[config.mk]
export PLATFORM = asap7
export DESIGN_NAME = inst_fetch
export DESIGN_NICKNAME = d
export VERILOG_FILES = /design/src/rtl/inst_fetch.sv
export SDC_FILE = /design/constraint.sdc
export NUM_CORES = 1
export LEC_CHECK = 0
export ABC_AREA = 0
export BUFFER_PORTS_ARGS = -buffer_cell BUFx2_ASAP7_75t_R
export CORE_AREA = 1.5 1.5 22.5 22.7
export CORNER = BC
export CTS_CLUSTER_SIZE = 30
export DETAILED_ROUTE_END_ITERATION = 12
export DIE_AREA = 0 0 24 24.2
export PLACE_DENSITY = 0.69
export SYNTH_ARGS = -nofsm -noshare
export SYNTH_HDL_FRONTEND = slang
export SYNTH_SLANG_ARGS = --single-unit
[constraint.sdc]
# times in ps, capacitances in fF
create_clock -name clk -period 580 [get_ports clk]
set_input_delay 29 -clock clk [delete_from_list [all_inputs] [get_ports clk]]
set_output_delay 29 -clock clk [all_outputs]
set_load 5 [all_outputs]
[src/rtl/inst_fetch.sv]
// MIPS instruction fetch stage: PC ownership, credit-limited in-order imem reads,
// response FIFO with redirect flush. Optional same-cycle bypass: INST_FETCH_BYPASS_EN.
module inst_fetch #(
  parameter logic [31:0] RESET_PC = 32'h0000_0000,
  parameter int unsigned DEPTH    = 2
) (
  input  logic        clk,
  input  logic        rst_n,
  input  logic        stall,
  input  logic        redirect,
  input  logic [31:0] redirect_pc,
  output logic        imem_req,
  output logic [31:0] imem_addr,
  input  logic        imem_ready,
  input  logic        imem_rvalid,
  input  logic [31:0] imem_rdata,
  output logic        inst_valid,
  output logic [31:0] inst,
  output logic [31:0] inst_pc,
  output logic [31:0] pc_plus4,
  output logic [5:0]  op,
  output logic [4:0]  rs,
  output logic [4:0]  rt,
  output logic [4:0]  rd,
  output logic [4:0]  shamt,
  output logic [5:0]  func,
  output logic [15:0] imm,
  output logic [25:0] target
);

  localparam int unsigned PW = (DEPTH > 1) ? $clog2(DEPTH) : 1;
  localparam int unsigned CW = $clog2(DEPTH + 1);

  typedef struct packed {
    logic [31:0] word;
    logic [31:0] pc;
  } entry_t;

  logic [31:0] r_pc;
  logic [31:0] r_resp_pc;
  logic [CW-1:0] r_outst;
  logic [CW-1:0] r_kill;
  logic [CW-1:0] r_count;
  logic [PW-1:0] r_rd_ptr;
  logic [PW-1:0] r_wr_ptr;
  entry_t        r_mem [DEPTH];

  logic        w_credit;
  logic        w_issue;
  logic        w_resp;
  logic        w_killed;
  logic        w_accept;
  logic        w_empty;
  logic        w_bypass;
  logic        w_push;
  logic        w_fifo_pop;
  logic [31:0] w_redir_pc;
  entry_t      w_head;
  entry_t      w_out;

  assign w_redir_pc = redirect_pc & ~32'h3;
  assign w_credit   = ((CW+1)'(r_outst) + (CW+1)'(r_count)) < (CW+1)'(DEPTH);
  assign imem_req   = rst_n & ~redirect & w_credit;
  assign imem_addr  = r_pc;
  assign w_issue    = imem_req & imem_ready;

  // A response with nothing outstanding is a protocol error and is ignored.
  assign w_resp   = imem_rvalid & (r_outst != '0);
  assign w_killed = w_resp & (r_kill != '0);
  assign w_accept = w_resp & (r_kill == '0) & ~redirect;
  assign w_empty  = (r_count == '0);
  assign w_head   = r_mem[r_rd_ptr];

  // Head selection: FIFO entry, or the live response when bypass is enabled and the FIFO is empty.
  always_comb begin
    w_out    = w_head;
    w_bypass = 1'b0;
`ifdef INST_FETCH_BYPASS_EN
    w_bypass = w_accept & w_empty;
    if (w_bypass) begin
      w_out.word = imem_rdata;
      w_out.pc   = r_resp_pc;
    end
`endif
  end

  assign inst_valid = ~w_empty | w_bypass;
  assign w_push     = w_accept & ~(w_bypass & ~stall);
  assign w_fifo_pop = ~w_empty & ~stall & ~redirect;

  always_ff @(posedge clk or negedge rst_n) begin
    if (!rst_n) begin
      r_pc      <= RESET_PC;
      r_resp_pc <= RESET_PC;
      r_outst   <= '0;
      r_kill    <= '0;
      r_count   <= '0;
      r_rd_ptr  <= '0;
      r_wr_ptr  <= '0;
    end else if (redirect) begin
      // Everything still in flight is wrong-path; the response landing now is dropped too.
      r_pc      <= w_redir_pc;
      r_resp_pc <= w_redir_pc;
      r_outst   <= r_outst - CW'(w_resp);
      r_kill    <= r_outst - CW'(w_resp);
      r_count   <= '0;
      r_rd_ptr  <= '0;
      r_wr_ptr  <= '0;
    end else begin
      if (w_issue) begin
        r_pc <= r_pc + 32'd4;
      end
      r_outst <= r_outst + CW'(w_issue) - CW'(w_resp);
      if (w_killed) begin
        r_kill <= r_kill - CW'(1);
      end
      if (w_accept) begin
        r_resp_pc <= r_resp_pc + 32'd4;
      end
      if (w_push) begin
        r_wr_ptr <= r_wr_ptr + PW'(1);
      end
      if (w_fifo_pop) begin
        r_rd_ptr <= r_rd_ptr + PW'(1);
      end
      r_count <= r_count + CW'(w_push) - CW'(w_fifo_pop);
    end
  end

  always_ff @(posedge clk or negedge rst_n) begin
    if (!rst_n) begin
      r_mem <= '{default: '0};
    end else if (w_push && !redirect) begin
      r_mem[r_wr_ptr] <= '{word: imem_rdata, pc: r_resp_pc};
    end
  end

  assign inst     = w_out.word;
  assign inst_pc  = w_out.pc;
  assign pc_plus4 = w_out.pc + 32'd4;
  assign op       = w_out.word[31:26];
  assign rs       = w_out.word[25:21];
  assign rt       = w_out.word[20:16];
  assign rd       = w_out.word[15:11];
  assign shamt    = w_out.word[10:6];
  assign func     = w_out.word[5:0];
  assign imm      = w_out.word[15:0];
  assign target   = w_out.word[25:0];

endmodule

==> out/results.tsv, run 1 <==
metric	value	unit
status	completed	
DIE AREA	581	um2
unrepaired setup endpoints after global routing	no	
CTS tree	built	
total negative slack	0	ps
n_diodes	0	
area of the mapped netlist	166	um2
Row Count	78	
Util after Layout	46.7	%
leakage	102	nW
maxcap violations	0	
initial cell density of the core	37.6	%
fin crit share	86.9	%
GR peak layer	M2	
Non-Filler Instances	1930	
Port Buf Inserts	265	
hold path cells	4	
total track usage	8.66	%
Post-CTS Resized	0	
area of the multi-input gates	75.6	um2
final net count	1831	
worst path required time	551	ps
vias per cell	7.05	
Setup CP Type	register to primary output	
Area after DPL	188	um2
Crit. End Element	primary output	
top-area cell type share of the netlist area	43.9	%
Post-route DRC	0	
most common library cells after synthesis	DFFASRHQNx1, AO21x1, BUFx2	
GP Congestion	0.540	
fmax	1980	MHz
via count	13600	
distinct cell type count after synthesis	37	
Die Y	24.2	um
GR Util M3	15.9	%
CP Launch Point	r_rd_ptr$_DFFE_PN0P_	
share of post-route cells with drive strength above 1	39.0	%
Hold Crit Class	primary input to register	
Pwr per Cell Area	13300	nW/um2
Worst R2R Start	r_outst[0]$_DFF_PN0_	
placed insts	1720	
Root Buffer	BUFx4	
H-tree depth	4	
post-synth top area cell	DFFASRHQNx1	
cells on worst reg2reg path	7	
largest net degree at the start of global routing	112	
worst-path fanout max	111	
post-route setup slack	75.9	ps
Clock Latency Late Sink	68	ps
fill cell count	2184	
first-pass GRT wire length	6520	um
global routing M2 resource utilization	21.4	%
Bufs on Longest Clock Path	2	
Max Clock Skew	7.11	ps
CTS buffer count	17	
WP data arrival	475	ps
Syn. warnings	1	
DRT Pass-1 Iters	4	
DP Worst Slack	167	ps
Synth Instances	1251	
Post-DP HPWL	2990	um
Tmin final	504	ps
core area	441	um2
DR WL/cell	2.21	um
asr flop ratio synth	100	%
Rel. slew slack	15.2	%
Final Power	2.73	mW
post-synthesis sequential element count	192	
Worst Max-Slew Pin Slew	271	ps
Setup crit end	pc_plus4[31]	
DIE WIDTH	24	um
num ports	274	
Synth area leaders	DFFASRHQNx1, AO21x1, BUFx2	
Synth Flop Type	DFFASRHQNx1	
clk slew on worst S/H paths	14	ps
DRT iter0 DRCs	342	
fin area	206	um2
WL final	4270	um
final-report setup violation count	0	
area growth from synthesis to layout	24.2	%
postcts setup bufs	0	
grt total ovfl	0	
worst flop-to-flop path endpoint	r_mem[121]$_DFFE_PN0P_	
storage element area	72.8	um2
TritonCTS Sinks	192	
top-count cell post-synth	DFFASRHQNx1	
reg-to-reg slack, setup	230	ps
Antenna Violating Nets Remaining	0	
startpoint types	register	
GRT M4 Usage	3.62	%
Max VDD drop	0.00797	V
mean post-synth cell area	0.132	um2
register area share after synthesis	43.9	%
vias in the first global route	12100	
Hold WS	3.73	ps
Max Transition Viols Final	0	
Fin. Hold Viols	0	
-- where the power goes --
part	switching, mW	internal, mW
logic	0.889	0.685
clock network	0.193	0.202
registers	0.125	0.639
total	1.21	1.53
-- logic make-up after synthesis --
group                     Yosys count  synth area share (%)
other                               2                0.0528
DFF                               192                  43.9
and+or+nand+nor                   374                  20.7
xor gates and xnor gates           27                  2.61
AOI/OAI and AO/OA                 360                  22.1
buffers and inverters             296                  10.6
-- worst min-delay path by stage --
stage                     startpoint                   endpoint  slack [ps]
2_1_floorplan                  rst_n  imem_addr[10]$_DFFE_PN0P_          12
3_3_place_gp   r_mem[92]$_DFFE_PN0P_      r_mem[92]$_DFFE_PN0P_          38
3_5_place_dp    r_mem[9]$_DFFE_PN0P_       r_mem[9]$_DFFE_PN0P_          39
4_1_cts              redirect_pc[22]  imem_addr[22]$_DFFE_PN0P_        0.06
5_1_grt              redirect_pc[27]  imem_addr[27]$_DFFE_PN0P_         0.1
6_report             redirect_pc[18]  imem_addr[18]$_DFFE_PN0P_           4
-- layer usage --
layer,vias up,wire length (um)
M7,-,0
M6,0,0
M5,0,93
M4,107,569
M3,1008,1940
M2,7501,1670
M1,4999,-
-- timing repair --
item,4_1_cts,5_1_grt
hold endpoints to repair,190,8
hold buffers,170,8
endpoints found under the setup margin,0,0
-- cells in the final DEF, fill, tap and decap left out, drive strengths merged --
cell | synthesis | layout
OR2 | 26 | 26
AOI21 | 15 | 15
DFFASRHQN | 192 | 192
AO32 | 29 | 29
AND4 | 17 | 17
OA211 | 7 | 7
OA31 | 1 | 1
XNOR2 | 23 | 23
OR4 | 33 | 33
AND2 | 35 | 35
AND5 | 7 | 7
TIEHI | 1 | 192
TIELO | 1 | 6
OR3 | 34 | 34
AO221 | 20 | 20
CKINVDC | 0 | 1
NOR2 | 56 | 56
AOI211 | 1 | 1
OA33 | 1 | 1
BUF | 155 | 472
AOI22 | 1 | 1
NOR3 | 6 | 6
OAI21 | 9 | 9
OA221 | 1 | 1
OR5 | 4 | 4
NAND2 | 97 | 97
AO21 | 165 | 165
AND3 | 59 | 59
OA21 | 104 | 104
XOR2 | 4 | 4
AO22 | 6 | 6
INV | 141 | 150
-- flip-flops by register name, indices dropped and copies added (netlist names) --
| register | flops |
|---|---|
| imem_addr | 30 |
| r_resp_pc | 30 |
| r_kill | 2 |
| r_wr_ptr | 1 |
| r_count | 2 |
| r_outst | 2 |
| r_rd_ptr | 1 |
| r_mem | 124 |
-- critical path, stage by stage, from the launching register on --
cell         delay (ps)
DFFASRHQNx1          46
BUFx6f               25
OR4x1                58
OA31x2               24
OR4x1                40
OR4x1                54
OR4x1                38
XNOR2x2              22
BUFx2                19
-- area by class of cell --
cell class                      count  share of cell area [%]
Tie cell                          198                    4.21
Inverter                          141                    2.99
Tap cell                          156                    2.21
Timing Repair Buffer              450                    16.0
Clock buffer                       22                    1.96
Multi-Input combinational cell    761                    36.7
Clock inverter                     10                   0.538
Sequential cell                   192                    35.3
No activity file was read; power rests on OpenSTA's default activity.
==> run 2, diff against run 1 <==
CORE_AREA = 1 1 22 22.2   (was 1.5 1.5 22.5 22.7)
DIE_AREA = 0 0 23 23.2   (was 0 0 24 24.2)
==> run 2 against run 1 <==
Net effect:
- cell count decreased by 0.52%
- global-route usage increased by 0.45 points
- largest power group unchanged
- worst hold slack got worse by 2.1 ps
- critical path type unchanged
- highest routed layer unchanged
- design area is essentially flat
==> out/results.tsv, run 2 (synthesis gave the netlist of run 1 again) <==
metric	value	unit
share of post-route cells with drive strength above 1	38.7	%
final net count	1821	
grt total ovfl	0	
Root Buffer	BUFx4	
max reg flops	124	
Max Clock Skew	4.83	ps
final-report setup violation count	0	
Fin. Hold Viols	0	
most common cell after layout, fill and taps aside	BUFx2	
Util after Layout	46.6	%
Crit-path slowest cell	OR4x1	
vias in the first global route	12100	
Final Power	2.74	mW
via count	13500	
Max Transition Viols Final	0	
CTS tree	built	
Seq pwr share	27.8	%
Worst Max-Slew Pin Slew	262	ps
core area	441	um2
Rel. slew slack	18.0	%
largest net degree at the start of global routing	112	
DR WL/cell	2.13	um
worst path cell trace	BUFx6f -> OR4x1 -> OA31x2 -> OR4x1 -> OR4x1 -> OR4x1 -> XNOR2x2 -> BUFx2	
DRT M2 WL	1590	um
clk slew on worst S/H paths	16	ps
worst-path fanout max	111	
area growth from synthesis to layout	24.2	%
initial cell density of the core	37.6	%
startpoint types	register	
WP data arrival	458	ps
unrepaired setup endpoints after global routing	no	
Antenna Violating Nets Remaining	0	
commonest non-fill, non-tap cells in the layout	BUFx2, DFFASRHQNx1, TIEHIx1, AO21x1, INVx1	
total negative slack	0	ps
n_diodes	0	
first-pass GRT wire length	6320	um
placed insts	1720	
DIE WIDTH	23	um
total track usage	9.11	%
Net Sw Frac	43.7	%
worst path required time	551	ps
DR WL M3	1860	um
Port Buf Inserts	265	
maxcap violations	0	
Die Y	23.2	um
fin crit share	84.0	%
status	completed	
num ports	274	
Post-route DRC	0	
Reg with most FFs	r_mem	
Max VDD drop	0.00758	V
Crit path max-delay family	simple AND/OR/NAND/NOR gates	
postcts setup bufs	0	
most frequent CP cell	OR4x1	
Hold WS	1.60	ps
clock power share	15.2	%
Crit. End Element	primary output	
vias per cell	7.05	
Setup CP Type	register to primary output	
CTS buffer count	17	
Hold Crit Class	primary input to register	
fmax	2050	MHz
Psw	1.20	mW
combinational share of power	57.0	%
WL final	4090	um
Tmin final	487	ps
leakage	102	nW
slowest stage delay, CP	54	ps
Post-DP HPWL	2830	um
Pwr per Cell Area	13300	nW/um2
Non-Filler Instances	1920	
M4 WL post-DR	554	um
DRT iter0 DRCs	290	
Post-CTS Resized	0	
Clock Latency Late Sink	65	ps
GP Congestion	0.536	
Bufs and invs on worst path	2	
internal power	1.54	mW
TritonCTS Sinks	192	
DIE AREA	534	um2
Bufs on Longest Clock Path	2	
DRT Pass-1 Iters	4	
Row Count	78	
H-tree depth	4	
## run 2: cell count changes in the layout (fill, tap and decap cells not counted)
cell / previous run / this run
BUFx2: 444 / 435
BUFx3: 6 / 5
BUFx8: 3 / 1
INVx3: 3 / 1
BUFx6f: 1 / 2
INVx5: 3 / 2
BUFx12: 0 / 3
CKINVDCx6p67: 0 / 1
## run 2: layout make-up
type | instances | area [um2]
tie | 198 | 8.66
tap | 156 | 4.55
clock buffer | 24 | 4.46
clock inverter | 8 | 1.21
timing repair buffer | 440 | 32.3
fill | 2131 | 235
sequential | 192 | 72.8
multi-input combinational | 761 | 75.6
inverter | 141 | 6.17
## run 2: path summary, 6_finish.rpt
path | start | end | slack [ps] | cells past startpoint
min in group asynchronous | rst_n | r_mem[37]$_DFFE_PN0P_ | 5 | 3
worst max register to register | r_outst[0]$_DFF_PN0_ | r_mem[11]$_DFFE_PN0P_ | 203 | 5
worst max-delay path | r_rd_ptr$_DFFE_PN0P_ | pc_plus4[31] | 93 | 8
worst min-delay path | redirect_pc[28] | r_resp_pc[28]$_DFFE_PN0P_ | 2 | 5
max in group asynchronous | rst_n | r_mem[120]$_DFFE_PN0P_ | 402 | 4
worst min register to register | r_mem[92]$_DFFE_PN0P_ | r_mem[92]$_DFFE_PN0P_ | 38 | 1
## run 2: power groups by stage
stage / combinational (mW) / clock, mW / sequential (mW)
floorplan: 1.23 / 0 / 0.757
global placement: 1.49 / 0 / 0.770
detailed placement: 1.50 / 0 / 0.772
CTS: 1.57 / 0.421 / 0.762
global route: 1.62 / 0.436 / 0.771
finish: 1.56 / 0.415 / 0.762
## run 2: metal layers
layer	up-vias	share of wire, %	global-route usage [%]
M1	4979	-	-
M2	7469	39	23.0
M3	992	46	17.2
M4	98	14	2.90
M5	0	2.1	1.75
M6	0	0	0
M7	-	0	0
## run 2: what timing repair did
item                                    4_1_cts  5_1_grt
hold buffers                                161        7
endpoints found under the setup margin        0        0
endpoints found under the hold margin       153        8
## run 2: metrics by stage
step / cell area (um2) / worst slack [ps]
6_report: 206 / 93.0
4_1_cts: 205 / 123
2_1_floorplan: 174 / 299
3_5_place_dp: 188 / 195
3_3_place_gp: 188 / 199
5_1_grt: 206 / 80.7
## run 2: worst min-delay path: stages
cell and delay, ps:
BUFx2 11, BUFx2 13, INVx1 6, OA21x2 15, OAI21x1 5
==> run 3, diff against run 2 <==
PLACE_DENSITY = 0.71   (was 0.69)
clock period = 405 ps   (was 580 ps; I/O delays follow)
==> run 3 against run 2 <==
Net effect:
- the flow now finishes with violations (negative hold slack)
- routed wire length is 2.6% higher
- via count is 1.3% higher
- global-route usage is 0.19 points higher
- cell count is 3.0% higher
==> out/results.tsv, run 3 (synthesis gave the netlist of run 1 again) <==
metric	value	unit
status	finished, violations left	
failing checks	negative hold slack	
max reg flops	124	
Setup CP Type	register to primary output	
core area	441	um2
Port Buf Inserts	265	
slowest stage delay, CP	46	ps
Hold Crit Class	primary input to async pin	
WP data arrival	367	ps
most frequent CP cell	OR4x1	
via count	13700	
initial cell density of the core	37.6	%
final-report setup violation count	0	
final net count	1878	
Antenna Violating Nets Remaining	0	
Pwr per Cell Area	18600	nW/um2
worst-path fanout max	54	
num ports	274	
Post-DP HPWL	2890	um
Worst Max-Slew Pin Slew	261	ps
Die Y	23.2	um
grt total ovfl	0	
first-pass GRT wire length	6500	um
Row Count	78	
Bufs on Longest Clock Path	2	
Clock Latency Late Sink	65	ps
DRT iter0 DRCs	409	
fmax	2580	MHz
Crit-path slowest cell	DFFASRHQNx1	
Fin. Hold Viols	12	
commonest non-fill, non-tap cells in the layout	BUFx2, DFFASRHQNx1, TIEHIx1, AO21x1, INVx1	
post-route setup slack	17.9	ps
GP Congestion	0.552	
worst path cell trace	BUFx6f -> OR4x1 -> OA31x2 -> OR4x1 -> OR4x2 -> OR4x1 -> XNOR2x2 -> BUFx2	
DP Worst Slack	68.7	ps
total negative slack	0	ps
vias per cell	6.93	
vias in the first global route	12400	
WL final	4190	um
share of post-route cells with drive strength above 1	40.6	%
Max VDD drop	0.0103	V
clk slew on worst S/H paths	16	ps
DIE WIDTH	23	um
TritonCTS Sinks	192	
startpoint types	register	
CTS buffer count	17	
leakage	105	nW
fin crit share	95.6	%
total track usage	9.30	%
largest net degree at the start of global routing	133	
area growth from synthesis to layout	27.0	%
Rel. slew slack	18.3	%
worst path required time	385	ps
maxcap violations	0	
n_diodes	0	
Max Transition Viols Final	0	
Final Power	3.92	mW
unrepaired setup endpoints after global routing	no	
DIE AREA	534	um2
Hold WS	-1.69	ps
Crit. End Element	primary output	
H-tree depth	4	
DR WL/cell	2.12	um
most common cell after layout, fill and taps aside	BUFx2	
Max Clock Skew	4.84	ps
Tmin final	387	ps
Reg with most FFs	r_mem	
Post-route DRC	0	
CTS tree	built	
Root Buffer	BUFx4	
DRT Pass-1 Iters	4	
[run 3: changes by cell type in the layout (fill, tap and decap cells not counted), sizes merged]
cell,previous run,this run
BUF,464,515
CKINVDC,2,5
INV,147,150
[run 3: critical path, delay by kind of cell (launching register included)]
kind            cells  cell delay [ps]
buf+inv             2               45
simple gates        4              147
flops               1               46
xor+xnor            1               22
compound gates      1               23
[run 3: per-stage QoR]
stage | cells | utilization [%] | hold slack, ps | area (um2)
after floorplan | 1447 | - | 3.35 | 174
after detailed placement | 1728 | 42.8 | 36.4 | 189
final | 1977 | 47.7 | -1.69 | 211
after global routing | 1977 | 47.7 | 0.0465 | 211
after global placement | 1728 | 42.8 | 36.2 | 189
after CTS | 1971 | 47.6 | 0.174 | 210
[run 3: final timing paths]
kind	from	endpoint	slack, ps	cells past startpoint
worst max-delay path	r_rd_ptr$_DFFE_PN0P_	pc_plus4[31]	18	8
worst min-delay path	rst_n	imem_addr[20]$_DFFE_PN0P_	-2	3
worst max register to register	r_outst[0]$_DFF_PN0_	imem_addr[27]$_DFFE_PN0P_	105	7
worst min register to register	r_mem[8]$_DFFE_PN0P_	r_mem[8]$_DFFE_PN0P_	39	1
max in group asynchronous	rst_n	imem_addr[11]$_DFFE_PN0P_	319	3
min in group clk	redirect	imem_addr[17]$_DFFE_PN0P_	2	4
[run 3: layout make-up]
type | count | area, um2
Tie cell | 198 | 8.66
Clock buffer | 18 | 3.44
Inverter | 141 | 6.17
Timing Repair Buffer | 497 | 36.8
Multi-Input combinational cell | 761 | 75.6
Fill cell | 2124 | 231
Clock inverter | 14 | 2.49
Tap cell | 156 | 4.55
Sequential cell | 192 | 72.8
[run 3: report_power, final]
part	switching (mW)	internal (mW)	total (mW)	leakage, nW
Clock	0.309	0.265	0.574	4.44
Combinational	1.27	0.989	2.26	78.7
Sequential	0.180	0.915	1.10	22.2
[run 3: layer usage]
metal / track usage, % / wire [um] / up-vias
M7: 0 / 0 / -
M2: 23.6 / 1650 / 7539
M4: 2.62 / 525 / 92
M3: 17.9 / 1930 / 983
M5: 1.52 / 78 / 2
M6: 0 / 2 / 0
M1: - / - / 5093
[run 3: what timing repair did]
item                                    CTS  global route
pin swaps                                 0             1
endpoints found under the setup margin    1             2
resized for setup                         1             0
hold buffers                            211             4
hold endpoints to repair                135             4
setup buffers                             0             2
